<file path="src/rtl/mux_reg_arbiter_if.sv">
// Request/grant and data bundle between two sources and the shared mux-register arbiter.
interface mux_reg_arbiter_if #(
    parameter int WIDTH = 3
);
    logic             req0;
    logic             req1;
    logic [WIDTH-1:0] d_in1;
    logic [WIDTH-1:0] d_in2;
    logic             gnt0;
    logic             gnt1;
    logic             sel;
    logic             en;
    logic [WIDTH-1:0] d_out1;
    logic             d_valid;

    modport master (
        output req0, req1, d_in1, d_in2,
        input  gnt0, gnt1, sel, en, d_out1, d_valid
    );

    modport slave (
        input  req0, req1, d_in1, d_in2,
        output gnt0, gnt1, sel, en, d_out1, d_valid
    );
endinterface

</file>
<file path="src/rtl/mux_reg_arbiter.sv">
// Round-robin two-source arbiter owning one registered WIDTH-bit mux datapath.
// Define MUX_ARB_HOLD_LIMIT_EN to preempt an owner after MAX_HOLD consecutive captures.
module mux_reg_arbiter #(
    parameter int WIDTH    = 3,
    parameter int MAX_HOLD = 4
) (
    input  logic             clk,
    input  logic             reset,
    mux_reg_arbiter_if.slave bus
);
    typedef enum logic [1:0] {
        IDLE = 2'd0,
        OWN0 = 2'd1,
        OWN1 = 2'd2
    } state_t;

    if (MAX_HOLD < 1 || MAX_HOLD > 15) begin : g_bad_hold
        $error("mux_reg_arbiter: MAX_HOLD must be in 1..15");
    end

    state_t           state_q, state_d;
    logic             last_owner_q, last_owner_d;
    logic [WIDTH-1:0] d_out_q, d_out_d;
    logic             d_valid_q, d_valid_d;
    logic             en_w;
    logic             hold_hit_w;

`ifdef MUX_ARB_HOLD_LIMIT_EN
    localparam logic [3:0] HOLD_MAX = 4'(MAX_HOLD);
    localparam logic [3:0] HOLD_M1  = 4'(MAX_HOLD - 1);

    logic [3:0] cnt_q, cnt_d;

    function automatic logic [3:0] sat_inc(input logic [3:0] c);
        return (c >= HOLD_MAX) ? HOLD_MAX : c + 4'd1;
    endfunction

    // The capture happening at this edge is the MAX_HOLD-th of the run.
    assign hold_hit_w = (cnt_q >= HOLD_M1);
`else
    assign hold_hit_w = 1'b0;
`endif

    assign en_w = ((state_q == OWN0) && bus.req0) || ((state_q == OWN1) && bus.req1);

    always_comb begin
        state_d      = state_q;
        last_owner_d = last_owner_q;
        d_out_d      = d_out_q;
        d_valid_d    = 1'b0;

        if (en_w) begin
            d_out_d   = (state_q == OWN1) ? bus.d_in2 : bus.d_in1;
            d_valid_d = 1'b1;
        end

        unique case (state_q)
            IDLE: begin
                if (bus.req0 && bus.req1)
                    state_d = last_owner_q ? OWN0 : OWN1;
                else if (bus.req0)
                    state_d = OWN0;
                else if (bus.req1)
                    state_d = OWN1;
            end
            OWN0: begin
                if (!bus.req0)
                    state_d = bus.req1 ? OWN1 : IDLE;
                else if (hold_hit_w && bus.req1)
                    state_d = OWN1;
            end
            OWN1: begin
                if (!bus.req1)
                    state_d = bus.req0 ? OWN0 : IDLE;
                else if (hold_hit_w && bus.req0)
                    state_d = OWN0;
            end
            default: state_d = IDLE;
        endcase

        if (state_d == OWN0 && state_q != OWN0) last_owner_d = 1'b0;
        if (state_d == OWN1 && state_q != OWN1) last_owner_d = 1'b1;
    end

`ifdef MUX_ARB_HOLD_LIMIT_EN
    // Counter runs only while the same owner keeps capturing; any handover or drop restarts it.
    always_comb begin
        cnt_d = 4'd0;
        if (en_w && state_d == state_q)
            cnt_d = sat_inc(cnt_q);
    end

    always_ff @(posedge clk or posedge reset) begin
        if (reset) cnt_q <= 4'd0;
        else       cnt_q <= cnt_d;
    end
`endif

    always_ff @(posedge clk or posedge reset) begin
        if (reset) begin
            state_q      <= IDLE;
            last_owner_q <= 1'b1;
            d_out_q      <= '0;
            d_valid_q    <= 1'b0;
        end else begin
            state_q      <= state_d;
            last_owner_q <= last_owner_d;
            d_out_q      <= d_out_d;
            d_valid_q    <= d_valid_d;
        end
    end

    assign bus.gnt0    = (state_q == OWN0);
    assign bus.gnt1    = (state_q == OWN1);
    assign bus.sel     = (state_q == OWN1);
    assign bus.en      = en_w;
    assign bus.d_out1  = d_out_q;
    assign bus.d_valid = d_valid_q;
endmodule

</file>
<file path="src/flat_wrapper.sv">
// flat-port wrapper written by rule: the top's interface ports become plain ports
module mux_reg_arbiter_flat 
#(
    parameter int WIDTH    = 3,
    parameter int MAX_HOLD = 4
)
  (clk, reset, bus_req0, bus_req1, bus_d_in1, bus_d_in2, bus_gnt0, bus_gnt1, bus_sel, bus_en, bus_d_out1, bus_d_valid);
  mux_reg_arbiter_if #(.WIDTH(WIDTH)) bus_i ();
  input  logic clk;
  input  logic reset;
  input wire logic [$bits(bus_i.req0)-1:0] bus_req0;
  input wire logic [$bits(bus_i.req1)-1:0] bus_req1;
  input wire logic [$bits(bus_i.d_in1)-1:0] bus_d_in1;
  input wire logic [$bits(bus_i.d_in2)-1:0] bus_d_in2;
  output wire logic [$bits(bus_i.gnt0)-1:0] bus_gnt0;
  output wire logic [$bits(bus_i.gnt1)-1:0] bus_gnt1;
  output wire logic [$bits(bus_i.sel)-1:0] bus_sel;
  output wire logic [$bits(bus_i.en)-1:0] bus_en;
  output wire logic [$bits(bus_i.d_out1)-1:0] bus_d_out1;
  output wire logic [$bits(bus_i.d_valid)-1:0] bus_d_valid;
  assign bus_i.req0 = bus_req0;
  assign bus_i.req1 = bus_req1;
  assign bus_i.d_in1 = bus_d_in1;
  assign bus_i.d_in2 = bus_d_in2;
  assign bus_gnt0 = bus_i.gnt0;
  assign bus_gnt1 = bus_i.gnt1;
  assign bus_sel = bus_i.sel;
  assign bus_en = bus_i.en;
  assign bus_d_out1 = bus_i.d_out1;
  assign bus_d_valid = bus_i.d_valid;
  mux_reg_arbiter #(.WIDTH(WIDTH), .MAX_HOLD(MAX_HOLD)) u_core (.clk(clk), .reset(reset), .bus(bus_i));
endmodule
</file>
<file path="config.mk">
export PLATFORM = ihp-sg13g2
export DESIGN_NAME = mux_reg_arbiter_flat
export DESIGN_NICKNAME = d
export VERILOG_FILES = /design/src/rtl/mux_reg_arbiter_if.sv /design/src/rtl/mux_reg_arbiter.sv /design/src/flat_wrapper.sv
export SDC_FILE = /design/constraint.sdc
export NUM_CORES = 1
export LEC_CHECK = 0
export BUFFER_PORTS_ARGS = -buffer_cell sg13g2_buf_2
export CORE_AREA = 20 20 83 86
export CTS_CLUSTER_DIAMETER = 40
export DETAILED_ROUTE_END_ITERATION = 8
export DIE_AREA = 0 0 103 106
export GPL_ROUTABILITY_DRIVEN = 0
export PLACE_DENSITY = 0.48
export SLEW_MARGIN = 20
export SYNTH_ARGS = -nofsm -noshare
export SYNTH_HDL_FRONTEND = slang
export SYNTH_SLANG_ARGS = --single-unit
</file>
<file path="constraint.sdc">
create_clock -name clk -period 0.9 [get_ports clk]
set_input_delay 0.135 -clock clk [delete_from_list [all_inputs] [get_ports clk]]
set_output_delay 0.135 -clock clk [all_outputs]
set_load 0.01 [all_outputs]
</file>
<file path="ihp-sg13g2_excerpts/config.mk">
# Some lines of ihp-sg13g2/config.mk
# A value set with ?= is a default, which the design's own settings replace.
export DONT_USE_CELLS += \
sg13g2_lgcp_1 \
sg13g2_sighold \
sg13g2_slgcp_1 \
sg13g2_dfrbp_2
export IO_PLACER_V ?= Metal2
export IO_PLACER_H ?= Metal3
export CORE_MARGIN ?= 17.5
export PLACE_DENSITY ?= 0.65
export MIN_ROUTING_LAYER    ?= Metal2
export MAX_ROUTING_LAYER    ?= Metal5
</file>
<file path="ihp-sg13g2_excerpts/tech.lef">
# Some lines of ihp-sg13g2/lef/sg13g2_tech.lef
LAYER Metal1
  TYPE ROUTING ;
  DIRECTION HORIZONTAL ;
  PITCH 0.42 ;
  WIDTH 0.16 ;
END Metal1
LAYER Metal2
  TYPE ROUTING ;
  DIRECTION VERTICAL ;
  PITCH 0.48 ;
  WIDTH 0.20 ;
END Metal2
LAYER Metal3
  TYPE ROUTING ;
  DIRECTION HORIZONTAL ;
  PITCH 0.42 ;
  WIDTH 0.20 ;
END Metal3
LAYER Metal4
  TYPE ROUTING ;
  DIRECTION VERTICAL ;
  PITCH 0.48 ;
  WIDTH 0.20 ;
END Metal4
LAYER Metal5
  TYPE ROUTING ;
  DIRECTION HORIZONTAL ;
  PITCH 0.42 ;
  WIDTH 0.20 ;
END Metal5
# Some lines of ihp-sg13g2/lef/sg13g2_stdcell.lef
SITE CoreSite
  CLASS CORE ;
  SIZE 0.48 BY 3.78 ;
END CoreSite
</file>
<file path="ihp-sg13g2_excerpts/setRC.tcl">
# Some lines of ihp-sg13g2/setRC.tcl
# Resistance in kohm and capacitance in pF, per um of wire. Final timing uses extracted values instead.
set_layer_rc -layer Metal2 -resistance 2.53519E-03 -capacitance 1.69121E-04
set_layer_rc -layer Metal3 -resistance 1.54329E-03 -capacitance 1.82832E-04
set_layer_rc -layer Metal4 -resistance 6.31424E-04 -capacitance 1.66454E-04
set_layer_rc -layer Metal5 -resistance 6.84051E-04 -capacitance 8.57431E-05
set_wire_rc -signal -resistance 2.07259E-03 -capacitance 1.73072E-04
set_wire_rc -clock -resistance 2.48603E-03 -capacitance 1.44812E-04
</file>
<file path="ihp-sg13g2_excerpts/cells.lib">
/* Excerpt of the cell library that the flow read, with its values unchanged. Cells: for some kinds
   of gate, the type with the most total area after synthesis (run 1). It also covers part of the
   worst setup path after synthesis (run 1). Some of that path's arcs have their delay table, with
   only the index points near the path's slews and loads. Where several tables fit an arc's edges,
   the slowest sets its delay; tables that set no delay on this path are left out. Further tables
   are examples, with their first few index points only. Other cells, attributes and tables are
   omitted. */
/* ihp-sg13g2/lib/sg13g2_stdcell_typ_1p20V_25C.lib */
library (sg13g2_stdcell_typ_1p20V_25C) {
  delay_model : table_lookup;
  capacitive_load_unit (1,pf);
  leakage_power_unit : "1pW";
  time_unit : "1ns";
  voltage_unit : "1V";
  nom_temperature : 25;
  nom_voltage : 1.2;
  operating_conditions (sg13g2_stdcell_typ_1p20V_25C) {
    process : 1;
    temperature : 25;
    voltage : 1.2;
  }
  power_lut_template (POWER_7x7ds1) {
    variable_1 : input_transition_time;
    variable_2 : total_output_net_capacitance;
  }
  lu_table_template (TIMING_DELAY_7x7ds1) {
    variable_1 : input_net_transition;
    variable_2 : total_output_net_capacitance;
  }
  power_lut_template (passive_POWER_7x1ds1) {
    variable_1 : input_transition_time;
  }
  cell (sg13g2_a22oi_1) {
    area : 10.8486;
    pin (Y) {
      direction : "output";
      function : "!((A1*A2)+(B1*B2))";
      timing () {
        related_pin : "B1";
        timing_sense : negative_unate;
        timing_type : combinational;
        when : "(A1 * !A2)";
        cell_rise (TIMING_DELAY_7x7ds1) {
          index_1 ("0.0186, 0.0966, 0.174");
          index_2 ("0.001, 0.0234");
          values ( \
            "0.0570122, 0.189285", \
            "0.0875936, 0.225227", \
            "0.108453, 0.259634" \
          );
        }
      }
    }
    pin (A1) {
      direction : "input";
      capacitance : 0.00310361;
    }
    pin (A2) {
      direction : "input";
      capacitance : 0.00309569;
    }
    pin (B1) {
      direction : "input";
      capacitance : 0.00303787;
    }
    pin (B2) {
      direction : "input";
      capacitance : 0.00301539;
    }
  }
  cell (sg13g2_dfrbpq_1) {
    area : 48.9888;
    cell_leakage_power : 510.516;
    pin (Q) {
      direction : "output";
      function : "IQ";
      timing () {
        related_pin : "CLK";
        timing_sense : non_unate;
        timing_type : rising_edge;
        cell_rise (TIMING_DELAY_7x7ds1) {
          index_1 ("0.0186, 0.0966");
          index_2 ("0.001, 0.0234");
          values ( \
            "0.156312, 0.221556", \
            "0.193883, 0.259702" \
          );
        }
      }
    }
    pin (CLK) {
      direction : "input";
      capacitance : 0.00276968;
      internal_power () {
        rise_power (passive_POWER_7x1ds1) {
          index_1 ("0.0186, 0.0966, 0.174");
          values ( \
            "0.0110468, 0.0106605, 0.0106869" \
          );
        }
      }
    }
    pin (D) {
      direction : "input";
      capacitance : 0.00141962;
    }
    pin (RESET_B) {
      direction : "input";
      capacitance : 0.00508666;
    }
    ff (IQ,IQN) {
      clear : "RESET_B'";
      clocked_on : "CLK";
      next_state : "D";
    }
  }
  cell (sg13g2_inv_1) {
    area : 5.4432;
    cell_leakage_power : 63.0032;
    pin (Y) {
      direction : "output";
      function : "!(A)";
    }
    pin (A) {
      direction : "input";
      capacitance : 0.00286745;
    }
  }
  cell (sg13g2_inv_4) {
    area : 10.8864;
    pin (Y) {
      direction : "output";
      function : "!(A)";
      timing () {
        related_pin : "A";
        timing_sense : negative_unate;
        timing_type : combinational;
        cell_fall (TIMING_DELAY_7x7ds1) {
          index_1 ("0.0186, 0.0966");
          index_2 ("0.001, 0.0936");
          values ( \
            "0.0162646, 0.0721143", \
            "0.0319803, 0.117677" \
          );
        }
      }
    }
    pin (A) {
      direction : "input";
      capacitance : 0.0112211;
    }
  }
  cell (sg13g2_mux2_1) {
    area : 18.144;
    pin (X) {
      direction : "output";
      function : "(!S*A0)+(S*A1)";
      timing () {
        related_pin : "S";
        timing_sense : negative_unate;
        timing_type : combinational;
        when : "(A0 * !A1)";
        cell_fall (TIMING_DELAY_7x7ds1) {
          index_1 ("0.174, 0.3294");
          index_2 ("0.001, 0.0234, 0.039");
          values ( \
            "0.193266, 0.259153, 0.295551", \
            "0.223782, 0.289763, 0.326061" \
          );
        }
      }
    }
    pin (A0) {
      direction : "input";
      capacitance : 0.00278055;
    }
    pin (A1) {
      direction : "input";
      capacitance : 0.00288461;
    }
    pin (S) {
      direction : "input";
      capacitance : 0.00505031;
    }
  }
  cell (sg13g2_mux2_2) {
    area : 19.9584;
    cell_leakage_power : 309.292;
    pin (X) {
      direction : "output";
      function : "(!S*A0)+(S*A1)";
      internal_power () {
        related_pin : "S";
        rise_power (POWER_7x7ds1) {
          index_1 ("0.0186, 0.0966");
          index_2 ("0.001, 0.0468");
          values ( \
            "0.0128324, 0.0136033", \
            "0.0127998, 0.0135162" \
          );
        }
      }
    }
    pin (A0) {
      direction : "input";
      capacitance : 0.00277208;
    }
    pin (A1) {
      direction : "input";
      capacitance : 0.00287527;
    }
    pin (S) {
      direction : "input";
      capacitance : 0.00504218;
    }
  }
  cell (sg13g2_nand2b_2) {
    area : 14.5152;
    pin (Y) {
      direction : "output";
      function : "!(!A_N*B)";
      timing () {
        related_pin : "A_N";
        timing_sense : positive_unate;
        timing_type : combinational;
        cell_rise (TIMING_DELAY_7x7ds1) {
          index_1 ("0.0186, 0.0966");
          index_2 ("0.001, 0.0468, 0.078");
          values ( \
            "0.0679004, 0.13623, 0.179769", \
            "0.107314, 0.176272, 0.219833" \
          );
        }
      }
    }
    pin (A_N) {
      direction : "input";
      capacitance : 0.00219968;
    }
    pin (B) {
      direction : "input";
      capacitance : 0.00561566;
    }
  }
  cell (sg13g2_o21ai_1) {
    area : 9.072;
    cell_leakage_power : 126.64;
    pin (Y) {
      direction : "output";
      function : "!((A1+A2)*B1)";
    }
    pin (A1) {
      direction : "input";
      capacitance : 0.00337155;
    }
    pin (A2) {
      direction : "input";
      capacitance : 0.0033406;
    }
    pin (B1) {
      direction : "input";
      capacitance : 0.00320963;
    }
  }
}
</file>
The excerpt's cells in the synthesized netlist (run 1).
Instances and area: dfrbpq_1 (number 7, area 342.9 sq um); mux2_2 (number 3, area 59.9 sq um); mux2_1 (number 3, area 54.4 sq um); o21ai_1 (number 5, area 45.4 sq um); inv_1 (number 4, area 21.8 sq um); nand2b_2 (number 1, area 14.5 sq um); inv_4 (number 1, area 10.9 sq um); a22oi_1 (number 1, area 10.8 sq um); types not in the excerpt (7) (number 9, area 79.8 sq um); all cells (number 34, area 640.4 sq um).

Cell delays on the worst setup path before layout (run 1). OpenSTA, ideal clock, no wires.

Kind: reg2reg. Launch clock arrival: 0.0000 ns.

Arc by arc: dfrbpq_1 (pins CLK->Q, transitions rise->rise, input slew 0.0000 ns, fanout 7, load capacitance 0.0193 pF, cell delay 0.2006 ns); nand2b_2 (pins A_N->Y, transitions rise->rise, input slew 0.0875 ns, fanout 4, load capacitance 0.0267 pF, cell delay 0.1413 ns); inv_4 (pins A->Y, transitions rise->fall, input slew 0.0722 ns, fanout 3, load capacitance 0.0151 pF, cell delay 0.0387 ns); a22oi_1 (pins B1->Y, transitions fall->rise, input slew 0.0267 ns, fanout 4, load capacitance 0.0182 pF, cell delay 0.1622 ns); mux2_1 (pins S->X, transitions rise->fall, input slew 0.1896 ns, fanout 1, load capacitance 0.0014 pF, cell delay 0.1976 ns).

Data arrival time: 0.7405 ns. Data required time: 0.7781 ns. Path slack: 0.0376 ns.

==> results of run 1 <==
layout make-up:
| type | count | share of cell area [%] |
|---|---|---|
| clock buffers | 3 | 3.13 |
| clock inverters | 1 | 0.625 |
| multi-input cells | 21 | 30.0 |
| repair buffers | 23 | 22.7 |
| flip-flops and latches | 7 | 39.8 |
| inverters | 5 | 3.75 |
Yosys cell counts (2+ instances only):
cell type  instances  area, sq um
mux2_2             3         59.9
mux2_1             3         54.4
nor2b_1            2         18.1
and2_1             2         18.1
inv_1              4         21.8
o21ai_1            5         45.4
dfrbpq_1           7          343
metal layers:
metal	GRT usage [%]	up-vias
Metal1	-	168
Metal2	4.14	119
Metal3	3.82	0
Metal4	0	0
Metal5	0	-
sequential cells by signal, summed over array words and instances (netlist names):
| register | cells |
|---|---|
| u_core.last_owner_q | 1 |
| u_core.bus.d_valid | 1 |
| u_core.bus.d_out1 | 3 |
| u_core.state_q | 2 |
report_power, final:
| part | internal [mW] | total, mW | switching, mW |
|---|---|---|---|
| registers | 0.538 | 0.573 | 0.0346 |
| logic | 0.148 | 0.250 | 0.102 |
| clock network | 0.0692 | 0.145 | 0.0755 |
kinds of logic (layout without fill, tap and decap cells):
group           after synthesis  in the layout
flops                         7              7
compound gates                6              6
mux                           6              6
simple gates                  9              9
buf+inv                       6             32
stage by stage:
step / area, sq um / TNS (ps) / instances / power (mW)
6_report: 871 / 0 / 60 / 0.968
5_1_grt: 871 / -45.1 / 60 / 1.03
3_3_place_gp: 802 / 0 / 52 / 0.822
4_1_cts: 842 / 0 / 57 / 0.972
2_1_floorplan: 640 / 0 / 34 / 0.709
3_5_place_dp: 802 / 0 / 52 / 0.824
timing repair:
action                     4_1_cts  5_1_grt
gates cloned                     0        0
setup buffers                    1        3
setup endpoints to repair        1        4
pin swaps                        1        1
resized for setup                0        3
worst paths after layout:
check,start,endpoint
hold / removal,bus_req1,u_core.state_q[1]
hold reg to reg,u_core.bus.d_out1[1],u_core.bus.d_out1[1]
setup reg to reg,u_core.state_q[0],u_core.bus.d_out1[2]
min in group asynchronous,reset,u_core.state_q[0]
max in group asynchronous,reset,u_core.bus.d_out1[2]
setup / recovery,u_core.state_q[0],bus_gnt1
==> metrics.txt, run 1 <==
FF-to-FF path depth=5; total track usage=roughly 2.0%; Metal3 WL post-DR=around 760 um; setup slack after layout=between 40 and 50 ps; footprint of the multi-input gates=about 260 sq um; top routing layer used=Metal3; first-pass GRT wire length=2.15 mm; GRT overflow=0; Period minus WS final=roughly 850 ps; clock tree buffer depth=2; DR WL/cell=between 20 and 25 um; Filler cells=280; Die ar.=10900 sq um; Post-Syn Area=roughly 640 sq um; Top delay family on crit path=buffers and inverters; Post-CTS Hold Buffers=0; Yosys reg bits=7; fin. max-slew vios=0; initial drt markers=13; critical path's slowest cell=dfrbpq_2; syn nets=44; Clock Latency Late Sink=approximately 150 ps; final hold vios=0; largest net degree at the start of global routing=8; fin nets=between 70 and 80; Synth Warn #=1; P per Cell Area=about 1100 nW/um^2; synthesized area per cell=between 15 and 20 sq um; post-synthesis cell count=34; Vias/cell=approximately 4.8; Buf+Inv Stages, Crit Path=4; register area=~350 sq um; Horiz. Die Dim=just over 100 um; area delta synth->final=36.0%; Tcrit/Tclk final=a little over nine tenths; Metal4 WL=0 um; most frequent cells in the layout=buf_2 (20), buf_1 (6), inv_1 (5), o21ai_1 (5), dfrbpq_1 (5); pin slew with the least headroom to its limit=between 150 and 200 ps; diode count=0; DRC errors left=0; maximum vdd drop=roughly 4300 uV; WL final=1.44 mm; r2r setup slk=around 60 ps; Leakage Power=roughly 180 nW; clk root buf=buf_2; RSZ-0062 raised after global routing=true; register area share after synthesis=around 54%; Rel. slew slack=92.0%; Arrival @ worst endpoint=around 720 ps; Vias=287; CTS tree=built; vias in the first global route=between 300 and 400; I/O pin cnt=18; Initial Utilization=17.0%; initial antenna violation count=0; Worst Path Class, Setup=flip-flop to output port; Port Buf Inserts=17; largest family of logic cells by synthesized area=multiplexers; Worst Setup End Kind=output port; worst hold path type=primary input to flip-flop; clk slew on worst S/H paths=around 50 ps; highest clock rate=1.18 GHz; share of layout cells above drive strength 1=48.3%; Final Util=a little under a quarter; status=finished clean; Setup Viol. Count Final=0; Startpoint Class=flip-flop; Fin Hold WS=roughly 160 ps; commonest non-fill, non-tap cell in the layout=buf_2; htree depth=1; Unique masters post-synth=15; post-synthesis mux area share=~18%; delay of the slowest cell on the worst path=about 190 ps; core area=3770 sq um; maxcap violations=0; max-fanout violation count=0; routed length on Metal2=between 600 and 700 um; post-DP HPWL=approximately 1.2 mm; crit-path max FO=3; Compound-Gate Fraction of Synth Area=under 10%; WHS Path Cells=2; post-synthesis xor/xnor area fraction=0%; Simple-Gate Fraction of Synth Area=between 10% and 20%; CP Depth=5; DRT Pass-1 Iters=3; Worst Skew=4.80 ps; post-route ant nets=0; ys flop type=dfrbpq_1; Req. time, crit path=between 700 and 800 ps; CTS buffer count=3; worst path cell trace=nand2b_2 > inv_4 > buf_1 > buf_1 > buf_2; Die Height=about 110 um; Place WS=around 42 ps; n_taps=0; CP most frequent cell=buf_1; clk sink count=7; Row Count=16
(Power assumes the default switching activity.)
==> inputs of run 2 (changes only) <==
- SETUP_SLACK_MARGIN: not set -> 0.1
==> metrics.txt, run 2 (synthesis results as in run 1) <==
FF-to-FF path depth=5 (unchanged); htree depth=1 (unchanged); fin. max-slew vios=0 (unchanged); initial antenna violation count=0 (unchanged); Arrival @ worst endpoint=750 ps (was 720 ps); number of flip-flops under the largest register name=3 (unchanged); Vias/cell=5.07 (was 4.78); Req. time, crit path=760 ps (about the same); Tcrit/Tclk final=98.5% (was 94.5%); share of layout cells above drive strength 1=48.3% (unchanged); post-route ant nets=0 (unchanged); Leakage Power=182 nW (was 184 nW); Initial Utilization=17.0% (unchanged); area delta synth->final=40.5% (was 36.0%); Row Count=16 (unchanged); RSZ-0062 raised after global routing=true (unchanged); commonest non-fill, non-tap cell in the layout=buf_2 (unchanged); Period minus WS final=886 ps (was 851 ps); Die ar.=10900 sq um (unchanged); clk slew on worst S/H paths=50 ps (about the same); highest clock rate=1.13 GHz (was 1.18 GHz); critical path's slowest cell=dfrbpq_2 (unchanged); worst hold path type=primary input to flip-flop (unchanged); P per Cell Area=1100 nW/um^2 (was 1110 nW/um^2); fin nets=71 (unchanged); DR WL/cell=25.7 um (was 24.0 um); final hold vios=0 (unchanged); Clock Latency Late Sink=150 ps (about the same); worst path cell trace=nand2b_2 > inv_4 > a22oi_1 > inv_1 > buf_2 (was nand2b_2 > inv_4 > buf_1 > buf_1 > buf_2); final instance area=900 sq um (was 871 sq um); initial drt markers=6 (was 13); delay of the slowest cell on the worst path=200 ps (was 190 ps); CTS buffer count=3 (unchanged); Top delay family on crit path=flip-flops (was buffers and inverters); first-pass GRT wire length=2.35 mm (was 2.15 mm); clk root buf=buf_2 (unchanged); I/O pin cnt=18 (unchanged); Rel. slew slack=91.6% (was 92.0%); max-fanout violation count=0 (unchanged); Filler cells=279 (was 280); largest net degree at the start of global routing=8 (unchanged); maximum vdd drop=2530 uV (was 4310 uV); CTS tree=built (unchanged); most frequent cells in the layout=buf_2 (19), dfrbpq_1 (6), inv_1 (5), o21ai_1 (5), buf_1 (5) (was buf_2 (20), buf_1 (6), inv_1 (5), o21ai_1 (5), dfrbpq_1 (5)); GRT overflow=0 (unchanged); Setup TNS Final=0 ps (unchanged); Horiz. Die Dim=103 um (unchanged); Final Util=23.8% (was 23.1%); Vias=304 (was 287); clk sink count=7 (unchanged); Worst Path Class, Setup=flip-flop to output port (unchanged); diode count=0 (unchanged); Worst Setup End Kind=output port (unchanged); Die Height=106 um (unchanged); Port Buf Inserts=17 (unchanged); Buf+Inv Stages, Crit Path=3 (was 4); status=finished clean (unchanged); n_taps=0 (unchanged); vias in the first global route=352 (was 324); clock tree buffer depth=2 (unchanged); Worst Skew=6.51 ps (was 4.80 ps); core area=3770 sq um (unchanged); DRC errors left=0 (unchanged); post-DP HPWL=1.18 mm (was 1.22 mm); Fin Hold WS=150 ps (was 157 ps); pin slew with the least headroom to its limit=211 ps (was 200 ps); Startpoint Class=flip-flop (unchanged); Setup Viol. Count Final=0 (unchanged); r2r setup slk=10 ps (was 60 ps); Post-CTS Hold Buffers=0 (unchanged); total track usage=2.16% (was 1.98%); WHS Path Cells=2 (unchanged); WL final=1.54 mm (was 1.44 mm); maxcap violations=0 (unchanged); DRT Pass-1 Iters=2 (was 3); Post-DP Area=804 sq um (was 802 sq um); CP Depth=5 (unchanged); crit-path max FO=3 (unchanged)
-- run 2: changes by cell type in the layout (fill, tap and decap cells not counted) --
cell,previous run,this run
buf_8,0,2
buf_1,6,5
buf_2,20,19
dfrbpq_2,2,1
dfrbpq_1,5,6
-- run 2: path summary, 6_finish.rpt --
path / from / end
max: u_core.state_q[0] / bus_en
min: bus_req0 / u_core.state_q[0]
max reg2reg: u_core.state_q[0] / u_core.bus.d_out1[0]
min reg2reg: u_core.bus.d_out1[1] / u_core.bus.d_out1[1]
max in group asynchronous: reset / u_core.bus.d_out1[1]
min in group asynchronous: reset / u_core.state_q[0]
-- run 2: where the power goes --
group | switching, mW | internal [mW]
combinational | 0.111 | 0.167
sequential | 0.0345 | 0.537
clock | 0.0733 | 0.0692
-- run 2: layout make-up --
cell class                      instances  area [sq um]  area share (%)
Inverter                                5          32.7            3.63
Clock inverter                          1          5.44           0.605
Sequential cell                         7           345            38.3
Multi-Input combinational cell         21           261            29.0
Timing Repair Buffer                   23           229            25.4
Clock buffer                            3          27.2            3.02
-- run 2: routing by layer --
| metal | track usage, % | routed length [um] | up-vias | share of wire [%] |
|---|---|---|---|---|
| Metal1 | - | - | 168 | - |
| Metal2 | 4.64 | 734 | 136 | 48 |
| Metal3 | 4.05 | 806 | 0 | 52 |
| Metal4 | 0 | 0 | 0 | 0 |
| Metal5 | 0 | 0 | - | 0 |
-- run 2: timing repair --
item / in CTS / in global routing
gates resized for setup: 0 / 4
pin swaps: 1 / 1
endpoints found under the setup margin: 4 / 6
setup buffers: 3 / 1
-- run 2: worst register-to-register path: cells and delay by family (launching register included) --
family	cells	stage delay [ps]
AO/OA/AOI/OAI	1	120
AND/OR/NAND/NOR	1	100
flip-flops	1	200
buffers and inverters	2	180
multiplexers	1	180
-- run 2: per-stage QoR --
stage	power, mW	setup slack [ps]	instances
2_1_floorplan	0.710	77.0	34
3_5_place_dp	0.826	14.9	52
3_3_place_gp	0.825	79.9	52
5_1_grt	1.05	-78.4	60
4_1_cts	0.981	0.527	59
6_report	0.992	13.7	60
==> inputs of run 3 (changes only) <==
- CTS_BUF_LIST: not set -> sg13g2_buf_16
- clock period: 0.9 -> 0.8 ns (I/O delays scaled with it)
==> metrics.txt, run 3 (synthesis results as in run 1) <==
status=finished with violations (was finished clean); failing checks=setup timing; clk root buf=buf_16 (was buf_2); area delta synth->final=62.9% (was 40.5%); maximum vdd drop=5990 uV (was 2530 uV); largest net degree at the start of global routing=8 (unchanged); GRT overflow=0 (unchanged); Tcrit/Tclk final=106%; crit-path max FO=3 (unchanged); initial drt markers=22 (was 6); footprint of the multi-input gates=265 sq um (was 261 sq um); Startpoint Class=flip-flop (unchanged); max-fanout violation count=0 (unchanged); total track usage=2.05% (was 2.16%); vias in the first global route=332 (was 352); n_taps=0 (unchanged); Setup Viol. Count Final=4 (was 0); r2r setup slk=-50 ps (was 10 ps); clk sink count=7 (unchanged); Worst Path Class, Setup=flip-flop to output port (unchanged); final hold vios=0 (unchanged); RSZ-0062 raised after global routing=true (unchanged); highest clock rate=~1.2 GHz; core area=3770 sq um (unchanged); Worst Setup End Kind=output port (unchanged); number of flip-flops under the largest register name=3 (unchanged); Port Buf Inserts=17 (unchanged); pin slew with the least headroom to its limit=199 ps (was 211 ps); Clock Latency Late Sink=120 ps (was 150 ps); register area=347 sq um (was 345 sq um); routed length on Metal2=790 um (was 734 um); WL final=1.52 mm (was 1.54 mm); initial antenna violation count=0 (unchanged); Pwr Total=1.66 mW (was 992 uW); maxcap violations=0 (unchanged); Fin Hold WS=182 ps (was 150 ps); Die ar.=10900 sq um (unchanged); final instance area=1040 sq um (was 900 sq um); post-DP HPWL=1.19 mm (was 1.18 mm); commonest non-fill, non-tap cell in the layout=buf_2 (unchanged); Metal4 WL=2 um (was 0 um); fin nets=74 (was 71); Horiz. Die Dim=103 um (unchanged); clk slew on worst S/H paths=20 ps (was 50 ps); Arrival @ worst endpoint=730 ps (was 750 ps); Req. time, crit path=680 ps (was 760 ps); most frequent cells in the layout=buf_2 (19), o21ai_1 (5), buf_1 (5), dfrbpq_1 (5), inv_1 (4) (was buf_2 (19), dfrbpq_1 (6), inv_1 (5), o21ai_1 (5), buf_1 (5)); Final Util=27.6% (was 23.8%); DRT Pass-1 Iters=2 (unchanged); CTS buffer count=3 (unchanged); Row Count=16 (unchanged); I/O pin cnt=18 (unchanged); clock tree buffer depth=2 (unchanged); Rel. slew slack=92.1% (was 91.6%); CTS tree=built (unchanged); first-pass GRT wire length=2.24 mm (was 2.35 mm); Die Height=106 um (unchanged); P per Cell Area=1590 nW/um^2 (was 1100 nW/um^2); DR WL/cell=24.1 um (was 25.7 um); diode count=0 (unchanged); Post-DP Area=827 sq um (was 804 sq um); Leakage Power=178 nW (was 182 nW); setup slack after layout=-48.1 ps (was 13.7 ps); Metal3 WL post-DR=726 um (was 806 um); DRC errors left=0 (unchanged); Filler cells=264 (was 279); share of layout cells above drive strength 1=55.6% (was 48.3%); Initial Utilization=17.0% (unchanged); htree depth=1 (unchanged); worst hold path type=primary input to flip-flop (unchanged); Vias/cell=4.83 (was 5.07); fin. max-slew vios=0 (unchanged); Worst Skew=0.963 ps (was 6.51 ps); Period minus WS final=roughly 850 ps; post-route ant nets=0 (unchanged); Vias=304 (unchanged)
## run 3: final timing paths
check	cells past startpoint	startpoint	to
setup / recovery	6	u_core.state_q[0]	bus_en
hold / removal	2	bus_req1	u_core.state_q[1]
setup reg to reg	5	u_core.state_q[0]	u_core.bus.d_out1[0]
hold reg to reg	1	u_core.bus.d_out1[1]	u_core.bus.d_out1[1]
max in group asynchronous	2	reset	u_core.bus.d_out1[1]
min in group asynchronous	2	reset	u_core.state_q[1]
## run 3: repair_timing
item / 4_1_cts / 5_1_grt
endpoints found under the setup margin: 6 / 10
setup buffers: 4 / 0
pin swaps: 0 / 1
hold buffers: 0 / 0
gates resized for setup: 4 / 4
## run 3: critical path, cell delays in order (launching register included)
cell and delay [ps]:
dfrbpq_2 180, nand2b_2 100, inv_4 30, a22oi_1 70, buf_2 110, inv_2 40
buf_8 70
## run 3: per-layer routing
metal   part of all wire [%]  up-vias  GRT usage, %
Metal5                     0        -             0
Metal4                  0.13        0             0
Metal3                    48        2          3.59
Metal2                    52      124          4.78
Metal1                     -      178             -
## run 3: layout make-up
class / count / share of cell area, %
Sequential cell: 7 / 33.2
Multi-Input combinational cell: 21 / 25.4
Timing Repair Buffer: 26 / 24.5
Clock buffer: 3 / 13.0
Inverter: 5 / 3.30
Clock inverter: 1 / 0.522
## run 3: per-stage QoR
stage / TNS (ps) / std cells / worst slack, ps
6_report: -167 / 63 / -48.1
3_3_place_gp: 0 / 55 / 3.15
3_5_place_dp: 0 / 55 / 7.42
5_1_grt: -405 / 63 / -110
2_1_floorplan: -69.0 / 34 / -23.0
4_1_cts: -130 / 63 / -49.9
## run 3: where the power goes
part / switching [mW] / internal (mW)
logic: 0.129 / 0.200
registers: 0.0376 / 0.610
clock network: 0.137 / 0.548
total: 0.304 / 1.36
